## config.mk

```make
export PLATFORM = ihp-sg13g2
export DESIGN_NAME = xcvr_seq
export DESIGN_NICKNAME = d
export VERILOG_FILES = /design/src/rtl/xcvr_seq_pkg.sv /design/src/rtl/xcvr_seq_timer.sv /design/src/rtl/xcvr_seq.sv
export SDC_FILE = /design/constraint.sdc
export NUM_CORES = 1
export LEC_CHECK = 0
export BUFFER_PORTS_ARGS = -buffer_cell sg13g2_buf_2
export CAP_MARGIN = 10
export CORE_MARGIN = 20
export CORE_UTILIZATION = 38
export DETAILED_ROUTE_END_ITERATION = 10
export PLACE_DENSITY = 0.69
export REMOVE_ABC_BUFFERS = 1
export SLEW_MARGIN = 20
export SYNTH_ARGS = -nofsm -noshare
export SYNTH_HDL_FRONTEND = slang
export SYNTH_SLANG_ARGS = --single-unit
```

## constraint.sdc

```tcl
create_clock -name clock -period 1.2 [get_ports clock]
set_clock_uncertainty 0.15 [all_clocks]
set_input_delay 0 -clock clock [delete_from_list [all_inputs] [get_ports clock]]
set_output_delay 0 -clock clock [all_outputs]
set_load 0.005 [all_outputs]
```

## src/rtl/xcvr_seq_pkg.sv

```systemverilog
// Shared definitions for the xcvr_seq bus-cycle sequencer: state encoding,
// direction constants and timer width.
package xcvr_seq_pkg;

    localparam int CNT_W = 4;

    localparam logic DIR_A_TO_B = 1'b1;
    localparam logic DIR_B_TO_A = 1'b0;

    typedef enum logic [1:0] {
        ST_IDLE   = 2'd0,
        ST_SETUP  = 2'd1,
        ST_ACTIVE = 2'd2,
        ST_TURN   = 2'd3
    } state_t;

    // A phase of N cycles runs the down-counter from N-1 to terminal count.
    function automatic logic [CNT_W-1:0] cnt_preset(input int unsigned cycles);
        return CNT_W'(cycles - 1);
    endfunction

endpackage

```

## src/rtl/xcvr_seq_timer.sv

```systemverilog
// Loadable 4-bit down-counter with async clear, sync load, count enable and
// terminal-count flag; holds at zero instead of wrapping.
module xcvr_seq_timer
    import xcvr_seq_pkg::*;
(
    input  logic             clock,
    input  logic             res,
    input  logic             load,
    input  logic [CNT_W-1:0] load_val,
    input  logic             en,
    output logic [CNT_W-1:0] count,
    output logic             tc
);

    always_ff @(posedge clock or posedge res) begin
        if (res) begin
            count <= '0;
        end else if (load) begin
            count <= load_val;
        end else if (en && (count != '0)) begin
            count <= count - 1'b1;
        end
    end

    assign tc = (count == '0);

endmodule

```

## src/rtl/xcvr_seq.sv

```systemverilog
// Control sequencer for a 245-style bidirectional transceiver: turns a single
// core request into a setup / enable / turnaround bus cycle with registered outputs.
module xcvr_seq
    import xcvr_seq_pkg::*;
#(
    parameter int unsigned WAIT_CYCLES = 2,
    parameter int unsigned TURN_CYCLES = 1
) (
    input  logic       clock,
    input  logic       res,
    input  logic       req,
    input  logic       we,
    input  logic [7:0] wdata,
    input  logic [7:0] a_in,
    output logic [7:0] rdata,
    output logic       ack,
    output logic       busy,
    output logic       dir,
    output logic       n_oe,
    output logic [7:0] a_drv,
    output logic       a_oe_n,
    output logic [1:0] state_dbg
);

    state_t state;
    state_t state_nxt;

    logic             tmr_load;
    logic [CNT_W-1:0] tmr_load_val;
    logic             tmr_en;
    logic [CNT_W-1:0] tmr_count;
    logic             tmr_tc;

    logic [7:0] rdata_nxt;
    logic       ack_nxt;
    logic       busy_nxt;
    logic       dir_nxt;
    logic       n_oe_nxt;
    logic [7:0] a_drv_nxt;
    logic       a_oe_n_nxt;

    // One timer serves both the enable window and the turnaround gap.
    xcvr_seq_timer u_timer (
        .clock    (clock),
        .res      (res),
        .load     (tmr_load),
        .load_val (tmr_load_val),
        .en       (tmr_en),
        .count    (tmr_count),
        .tc       (tmr_tc)
    );

    always_ff @(posedge clock or posedge res) begin
        if (res) begin
            state <= ST_IDLE;
        end else begin
            state <= state_nxt;
        end
    end

    always_comb begin
        state_nxt = state;
        unique case (state)
            ST_IDLE:   if (req) state_nxt = ST_SETUP;
            ST_SETUP:  state_nxt = ST_ACTIVE;
            ST_ACTIVE: if (tmr_tc) state_nxt = ST_TURN;
            ST_TURN:   if (tmr_tc) state_nxt = ST_IDLE;
            default:   state_nxt = ST_IDLE;
        endcase
    end

    always_comb begin
        tmr_load     = (state == ST_SETUP) || ((state == ST_ACTIVE) && tmr_tc);
        tmr_load_val = (state == ST_SETUP) ? cnt_preset(WAIT_CYCLES)
                                           : cnt_preset(TURN_CYCLES);
        tmr_en       = (state == ST_ACTIVE) || (state == ST_TURN);
    end

    // Next values of the output registers; ack is a pulse so it defaults low.
    always_comb begin
        rdata_nxt  = rdata;
        ack_nxt    = 1'b0;
        busy_nxt   = busy;
        dir_nxt    = dir;
        n_oe_nxt   = n_oe;
        a_drv_nxt  = a_drv;
        a_oe_n_nxt = a_oe_n;
        unique case (state)
            ST_IDLE: begin
                if (req) begin
                    dir_nxt    = we ? DIR_A_TO_B : DIR_B_TO_A;
                    a_drv_nxt  = wdata;
                    a_oe_n_nxt = ~we;
                    busy_nxt   = 1'b1;
                end
            end
            ST_SETUP: begin
                n_oe_nxt = 1'b0;
            end
            ST_ACTIVE: begin
                if (tmr_tc) begin
                    n_oe_nxt = 1'b1;
                    ack_nxt  = 1'b1;
                    if (dir == DIR_B_TO_A) rdata_nxt = a_in;
                end
            end
            ST_TURN: begin
                // The A driver stays on through turnaround to hold write data.
                if (tmr_tc) begin
                    a_oe_n_nxt = 1'b1;
                    busy_nxt   = 1'b0;
                end
            end
            default: ;
        endcase
    end

    always_ff @(posedge clock or posedge res) begin
        if (res) begin
            rdata  <= '0;
            ack    <= 1'b0;
            busy   <= 1'b0;
            dir    <= DIR_B_TO_A;
            n_oe   <= 1'b1;
            a_drv  <= '0;
            a_oe_n <= 1'b1;
        end else begin
            rdata  <= rdata_nxt;
            ack    <= ack_nxt;
            busy   <= busy_nxt;
            dir    <= dir_nxt;
            n_oe   <= n_oe_nxt;
            a_drv  <= a_drv_nxt;
            a_oe_n <= a_oe_n_nxt;
        end
    end

    assign state_dbg = state;

endmodule

```

==> flow_summary_export.csv, run 1 <==
group,metric,value,unit
power,p_total,0.00318,W
setup_path,cp-start-kind,"flip-flop",
power,p_comb_share,28.3,%
cts,htree_num_levels,2,
power,p_sw,0.000694,W
drt,wl,3990,µm
power,p_int,0.00249,W
logic_synthesis,avgSynthCellArea,23.5,µm²
placed_design,post-place-ws,0.0315,ns
logic_synthesis,synthDistinctLibCells,17,
logic_synthesis,netlist_top_cells_area,"dfrbpq_1 66%, mux2_1 16%, o21ai_1 2.7%",
drt,dr_total_vias,827,
timing,slew_viol_final,0,
timing,whs,0.0114,ns
setup_path,crit_path_max_fanout,8,
timing,rsz0062_at_grt,"false",
grt,grt_pass1_vias,903,
cts,cts.path.max_buffers,2,
grt,grt.total_usage,4.56,%
hold_path,hold_path.class,"input port to asynchronous set/reset pin",
setup_path,critPathTopFamily,"simple AND/OR/NAND/NOR gates",
finish,n_antenna_cell,0,
drt,vias_per_cell,5.34,
cts,insertion_delay,0.19,ns
setup_path,reg2regPathDepth,3,
power,netSwitchingFraction,21.8,%
setup_path,path_buf_inv,0,
drt,drt_pass1_iterations,4,
logic_synthesis,synth-seq-cells,27,
drt,drc,0,
timing,fmax,867,MHz
power,ir_drop,0.00712,V
setup_path,end_kind,"flip-flop",
drt,drtIter0Drc,49,
die,die_h,113,µm
placed_design,gp_congestion,0.519,
setup_path,slowest_delay,0.31,ns
flow_run,cap_violations,0,
timing,timing.final.crit_share,96.1,%
power,seq_power_share,61.2,%
power,p_leak,156,nW
grt,grt_max_degree,9,
outcome,outcome,"finished clean",
die,core,4930,µm²
finish,fill_cells,257,
setup_path,cp_slowest_cell,"or4_2",
die,std_cell_rows,18,
placed_design,dp_hpwl,3010,µm
logic_synthesis,yosysWarnings,1,
setup_path,critPathKind,"flip-flop to flip-flop",
timing,setup_violations,0,
logic_synthesis,synth_top_area_share,65.6,%
setup_path,worst-path-stages,3,
finish,syn2layout_area_growth,38.1,%
timing,setup_slack,0.0462,ns
die,num_tap_cells,0,
power,clock_power_share,10.5,%
grt,antenna_found_initial,0,
drt,postRouteAntennaNets,0,
power,powerDensity,1140,nW/µm²
timing,relSlewSlack,90.9,%
grt,grt_first_pass_wirelength,6080,µm
cts,cts_buffers,5,
drt,wl_metal2,2410,µm
cts,post-cts-setup-buffer-count,0,
timing,fin_tns_setup,0,ns
grt,grt_overflow,0,
finish,nets,176,
setup_path,crit_arrival,1.08,ns
drt,wl_metal3,1570,µm
drt,metal4_length,0,µm
cts,cts_tree,"done",
setup_path,path_cells,"or3_1 -> or4_2 -> mux2_1",
placed_design,numPortBuffers,42,
die,die_area,12700,µm²
timing,drv_fanout,0,
die,die_w,113,µm
timing,tightest_slew,0.227,ns
logic_synthesis,synthCells,86,
cts,clockRootBuffer,"buf_4",
cts,clock_sinks,27,
cts,path_clk_slew,0.05,ns
drt,wl_per_cell,25.7,µm
setup_path,required,1.13,ns
die,io_pins,43,
die,start_util,40.9,%
finish,drive_gt1_share,32.3,%
logic_synthesis,synth.largest_area_cell,"dfrbpq_1",
timing,fin_crit,1.15,ns
logic_synthesis,synth_seq_area_share,65.6,%
timing,finalHoldViolCount,0,
logic_synthesis,netlist_area,2020,µm²
==> synth_stat cells (all sizes together) <==
cell type  instances
a21oi              4
a221oi             1
a22oi              1
and2               2
and3               1
buf                3
dfrbpq            27
inv                9
mux2              18
nand2              1
nand2b             2
nor2               5
nor2b              2
o21ai              6
or3                2
or4                2
==> layout make-up <==
cell class	instances	area, µm²	area share, %
sequential	27	1320	47.5
timing repair buffer	66	728	26.1
multi-input combinational	47	610	21.9
clock buffer	5	72.6	2.60
inverter	9	49.0	1.76
clock inverter	1	5.44	0.195
==> stage by stage <==
stage	instance area, µm²	utilization (%)	instances
global route	2790	56.5	155
detailed placement	2410	48.9	131
floorplan	1980	-	83
finish	2790	56.5	155
global placement	2410	48.9	131
CTS	2790	56.5	155
==> cells by family (layout without fill, tap and decap cells) <==
group / count (synthesis) / count (layout) / synth area share (%)
flops: 27 / 27 / 65.6
buf+inv: 12 / 81 / 4.32
mux: 18 / 18 / 16.2
simple gates: 17 / 17 / 8.18
compound gates: 12 / 12 / 5.75
==> registers in the layout (all words and copies together) (netlist names) <==
name           count
n_oe               1
ack                1
a_oe_n             1
rdata              8
dir                1
state_dbg          2
busy               1
a_drv              8
u_timer.count      4
==> path summary, 6_finish.rpt <==
check                                  from           end  slack [ns]
max in group asynchronous               res      rdata[1]        0.60
hold reg to reg                        n_oe          n_oe        0.14
setup / recovery           u_timer.count[1]      rdata[2]        0.05
min in group clock                     n_oe          n_oe        0.14
setup reg to reg           u_timer.count[1]      rdata[2]        0.05
hold / removal                          res  state_dbg[0]        0.01
==> power by group through the flow <==
stage               sequential, W  combinational, W  clock (W)
floorplan                 0.00194          0.000441          0
global placement          0.00195          0.000851          0
detailed placement        0.00197          0.000867          0
CTS                       0.00195          0.000910   0.000348
global route              0.00198          0.000998   0.000378
finish                    0.00195          0.000900   0.000334
==> layout by cell type, fill, tap and decap left out <==
| cell | instances |
|---|---|
| buf_2 | 43 |
| dfrbpq_1 | 27 |
| mux2_1 | 18 |
| dlygate4sd3_1 | 18 |
| inv_1 | 10 |
| o21ai_1 | 6 |
| buf_4 | 6 |
| nor2_1 | 5 |
| a21oi_1 | 4 |
| buf_1 | 4 |
| or3_1 | 2 |
| nand2b_1 | 2 |
| and2_1 | 2 |
| nor2b_1 | 2 |
| or4_1 | 1 |
| nand2_1 | 1 |
| and3_1 | 1 |
| or4_2 | 1 |
| a22oi_1 | 1 |
| a221oi_1 | 1 |
==> what timing repair did <==
item                                    CTS  global route
resized for setup                         0             1
endpoints found under the setup margin    0             8
hold buffers                             18             0
endpoints found under the hold margin    19             0
==> layer usage <==
layer	vias to the layer above	global-route usage, %	part of all wire (%)
Metal5	-	0	0
Metal4	0	0	0
Metal3	2	6.49	39
Metal2	371	12.6	60
Metal1	454	-	-
(Power assumes the default switching activity.)
==> run 2: changes to the inputs <==
- RECOVER_POWER: not set -> 100
==> flow_summary_export.csv, run 2 (synthesis results as in run 1) <==
group,metric,value,unit
outcome,outcome,"finished clean",
setup_path,required,1.13,ns
finish,n_antenna_cell,0,
drt,drtIter0Drc,42,
setup_path,r2r_start,"u_timer.count[1]",
cts,clockRootBuffer,"buf_4",
timing,tightest_slew,0.228,ns
die,die_h,113,µm
finish,drive_gt1_share,16.8,%
setup_path,crit_arrival,1.08,ns
placed_design,place_area,2410,µm²
finish,design_area,2740,µm²
hold_path,hold_path.class,"input port to asynchronous set/reset pin",
timing,fin_crit,1.16,ns
setup_path,rr_endpoint,"rdata[2]",
die,io_pins,43,
drt,wl,3960,µm
cts,htree_num_levels,2,
power,p_total,0.00309,W
setup_path,reg2regPathDepth,3,
grt,grt_pass1_vias,903,
die,std_cell_rows,18,
power,p_leak,156,nW
timing,fmax,866,MHz
die,start_util,40.9,%
finish,syn2layout_area_growth,35.7,%
die,die_w,113,µm
setup_path,critPathKind,"flip-flop to flip-flop",
setup_path,end_kind,"flip-flop",
cts,cts.path.max_buffers,2,
drt,wl_metal2,2380,µm
cts,cts_tree,"done",
grt,grt.total_usage,4.56,%
setup_path,crit_end,"rdata[2]",
timing,slew_viol_final,0,
timing,setup_violations,0,
die,num_tap_cells,0,
drt,metal4_length,11,µm
grt,grt_first_pass_wirelength,6080,µm
grt,grt_max_degree,9,
power,ir_drop,0.00898,V
setup_path,startpoint,"u_timer.count[1]",
setup_path,crit_path_max_fanout,8,
flow_run,cap_violations,0,
cts,post-cts-setup-buffer-count,0,
cts,clock_sinks,27,
die,die_area,12700,µm²
cts,insertion_delay,0.19,ns
drt,postRouteAntennaNets,0,
drt,drc,0,
timing,rsz0062_at_grt,"false",
finish,nets,176,
finish,layout_common_cells,"28 x buf_1, 27 x dfrbpq_1, 20 x buf_2",
drt,wl_per_cell,25.5,µm
finish,final_common_cell,"buf_1",
cts,path_clk_slew,0.05,ns
timing,timing.final.crit_share,96.3,%
finish,fin_util,55.5,%
finish,finalNonFillerCells,155,
setup_path,cp-start-kind,"flip-flop",
finish,largest_registers,"a_drv (8), rdata (8), u_timer.count (4)",
drt,wl_metal3,1570,µm
power,powerDensity,1130,nW/µm²
cts,cts_buffers,5,
placed_design,dp_hpwl,3010,µm
drt,drt_pass1_iterations,4,
grt,grt_overflow,0,
drt,vias_per_cell,5.35,
timing,relSlewSlack,90.9,%
timing,finalHoldViolCount,0,
placed_design,gp_congestion,0.519,
timing,fin_tns_setup,0,ns
drt,dr_total_vias,830,
setup_path,r2r_slack,0.04,ns
placed_design,dp.cells,131,
die,core,4930,µm²
placed_design,numPortBuffers,42,
timing,drv_fanout,0,
grt,antenna_found_initial,0,
-- run 2: worst max-delay path, cell delays in order, from the launching register on --
cell      delay (ns)
dfrbpq_1        0.22
or3_1           0.19
or4_2           0.32
mux2_1          0.17
-- run 2: repair_timing --
| action | CTS | global route |
|---|---|---|
| hold buffers | 18 | 0 |
| setup endpoints to repair | 0 | 8 |
| gates resized for setup | 0 | 1 |
| hold endpoints to repair | 19 | 0 |
-- run 2: cell type report --
class	instances	area [µm²]
inverter	9	49.0
multi-input combinational	47	610
sequential	27	1320
clock buffer	5	72.6
timing repair buffer	66	679
fill	267	2190
clock inverter	1	5.44
-- run 2: metal layers --
layer | track usage (%) | share of wire [%] | vias up
Metal5 | 0 | 0 | -
Metal4 | 0 | 0.28 | 0
Metal3 | 6.49 | 40 | 4
Metal2 | 12.6 | 60 | 371
Metal1 | - | - | 455
-- run 2: power by group --
| part | internal (W) | total [W] | switching [W] |
|---|---|---|---|
| clock | 0.000156 | 0.000334 | 0.000178 |
| sequential | 0.00178 | 0.00194 | 0.000161 |
| combinational | 0.000471 | 0.000816 | 0.000345 |
| total | 0.00241 | 0.00309 | 0.000684 |
-- run 2: worst min-delay path by stage --
stage	start	slack, ns	to	cells after the start
2_1_floorplan	we	-0.04	a_oe_n	2
3_3_place_gp	we	0.04	a_oe_n	3
3_5_place_dp	wdata[2]	0.04	a_drv[2]	2
4_1_cts	res	0.009	state_dbg[0]	2
5_1_grt	res	0.03	n_oe	2
6_report	res	0.01	n_oe	2
-- run 2: through the flow --
| stage | worst slack [ns] | hold slack (ns) |
|---|---|---|
| after floorplan | 0.113 | -0.0401 |
| after global routing | 0.000583 | 0.0261 |
| after global placement | 0.0768 | 0.0355 |
| after detailed placement | 0.0315 | 0.0402 |
| final | 0.0449 | 0.0132 |
| after CTS | 0.00987 | 0.00934 |
==> run 3: changes to the inputs <==
- ABC_AREA: not set -> 1
- CORE_ASPECT_RATIO: not set -> 1.4
==> flow_summary_export.csv, run 3 <==
group,metric,value,unit
drt,drt_pass1_iterations,4,
setup_path,crit_arrival,1.04,ns
placed_design,post-place-ws,0.0778,ns
logic_synthesis,netlist_top_cells_area,"dfrbpq_1 64%, nand2_1 9.5%, mux2_1 7.0%",
finish,finalNonFillerCells,183,
flow_run,cap_violations,0,
cts,cts.path.max_buffers,2,
grt,grt_first_pass_wirelength,6690,µm
die,start_util,40.2,%
cts,path_clk_slew,0.05,ns
die,die_w,102,µm
finish,syn2layout_area_growth,38.1,%
setup_path,end_kind,"flip-flop",
cts,cts_tree,"done",
timing,drv_fanout,0,
grt,grt_max_degree,9,
timing,tightest_slew,0.235,ns
power,ir_drop,0.00494,V
timing,finalHoldViolCount,0,
finish,n_antenna_cell,0,
logic_synthesis,synth-compound-area-share,2.81,%
logic_synthesis,synth_top_area_share,63.9,%
logic_synthesis,synth.largest_area_cell,"dfrbpq_1",
finish,fill_cells,297,
finish,nets,204,
die,std_cell_rows,22,
cts,clock_sinks,27,
cts,cts_buffers,5,
timing,rsz0062_at_grt,"false",
timing,slew_viol_final,0,
finish,largest_registers,"a_drv (8), rdata (8), u_timer.count (4)",
cts,clockRootBuffer,"buf_4",
logic_synthesis,synth_comb_area_leader,"simple AND/OR/NAND/NOR gates",
setup_path,crit_path_max_fanout,8,
logic_synthesis,synthDistinctLibCells,17,
logic_synthesis,synth_xor_area_share,1.40,%
drt,dr_total_vias,970,
grt,grt.total_usage,4.89,%
grt,grt_overflow,0,
finish,final_common_cell,"buf_1",
logic_synthesis,avgSynthCellArea,19.2,µm²
hold_path,hold_path.class,"flip-flop to flip-flop",
power,powerDensity,1100,nW/µm²
die,io_pins,43,
die,die_h,127,µm
cts,insertion_delay,0.20,ns
drt,drc,0,
timing,setup_slack,0.0872,ns
finish,layout_common_cells,"32 x buf_1, 27 x nand2_1, 25 x dfrbpq_1",
logic_synthesis,synthCells,108,
logic_synthesis,netlist_top_cells_count,"27 x dfrbpq_1, 27 x nand2_1, 12 x nand3_1, 11 x inv_1, 8 x mux2_1",
logic_synthesis,yosysWarnings,1,
grt,antenna_found_initial,0,
logic_synthesis,netlist_area,2070,µm²
timing,timing.final.crit_share,92.7,%
placed_design,dp.cells,156,
die,die_area,13000,µm²
timing,fin_tns_setup,0,ns
placed_design,dp_hpwl,3340,µm
timing,relSlewSlack,90.6,%
timing,fin_crit,1.11,ns
drt,wl,4360,µm
die,core,5150,µm²
power,p_leak,161,nW
logic_synthesis,muxShareOfSynthArea,7.02,%
drt,vias_per_cell,5.30,
outcome,outcome,"finished clean",
logic_synthesis,synth-seq-cells,27,
timing,fmax,899,MHz
setup_path,critPathKind,"flip-flop to flip-flop",
drt,drtIter0Drc,41,
grt,grt_pass1_vias,1037,
logic_synthesis,synth_seq_area_share,63.9,%
logic_synthesis,ys.flop_type,"dfrbpq_1",
drt,wl_per_cell,23.8,µm
placed_design,numPortBuffers,42,
logic_synthesis,synth_simple_gate_area_share,20.4,%
die,num_tap_cells,0,
placed_design,gp_congestion,0.495,
timing,setup_violations,0,
finish,drive_gt1_share,16.4,%
drt,postRouteAntennaNets,0,
setup_path,cp-start-kind,"flip-flop",
cts,htree_num_levels,2,
setup_path,required,1.13,ns
==> run 3: worst max-delay path, stage by stage (launching register included) <==
cell and delay, ns:
dfrbpq_2 0.21, nor2_2 0.08, nand3_1 0.12, nor2_2 0.16, nand2_2 0.15, nand2_1 0.07
nand2_1 0.06
==> run 3: logic make-up after synthesis <==
group / count (synthesis)
simple gates: 52
flops: 27
buf+inv: 13
mux: 8
compound gates: 6
xor+xnor: 2
==> run 3: per-layer routing <==
layer / GRT usage (%) / wire [µm] / share of wire, %
Metal2: 14.3 / 2730 / 63
Metal3: 6.44 / 1560 / 36
Metal4: 0 / 60 / 1.4
Metal5: 0 / 0 / 0
==> run 3: power by group <==
group	switching, W	internal [W]
clock network	0.000178	0.000156
registers	0.000146	0.00179
logic	0.000451	0.000436
total	0.000775	0.00238
==> run 3: layout make-up <==
| type | count | area, µm² | area share [%] |
|---|---|---|---|
| inverter | 11 | 59.9 | 2.10 |
| multi-input combinational | 68 | 653 | 22.9 |
| clock inverter | 1 | 5.44 | 0.191 |
| clock buffer | 5 | 72.6 | 2.54 |
| timing repair buffer | 71 | 738 | 25.9 |
| sequential | 27 | 1330 | 46.4 |
==> run 3: final timing paths <==
| kind | start | end | slack, ns | depth (start not counted) |
|---|---|---|---|---|
| max in group asynchronous | res | u_timer.count[3] | 0.24 | 4 |
| min reg2reg | u_timer.count[3] | u_timer.count[3] | 0.13 | 2 |
| min in group asynchronous | res | u_timer.count[1] | 0.35 | 3 |
| max | u_timer.count[1] | rdata[1] | 0.09 | 6 |
| max reg2reg | u_timer.count[1] | rdata[1] | 0.09 | 6 |
| min | u_timer.count[3] | u_timer.count[3] | 0.13 | 2 |
==> run 3: what timing repair did <==
item	in CTS	in global routing
hold buffers	19	0
resized for setup	0	3
setup buffers	0	2
setup endpoints to repair	0	8
endpoints found under the hold margin	23	0
==> run 3: stage by stage <==
stage                     hold slack (ns)  power [W]  utilization, %  cell area [µm²]
after floorplan                   -0.0434    0.00238               -             2040
after global placement             0.0281    0.00279            48.1             2480
after detailed placement           0.0288    0.00284            48.1             2480
after CTS                           0.137    0.00321            55.6             2860
after global routing                0.153    0.00333            55.5             2860
final                               0.132    0.00315            55.5             2860
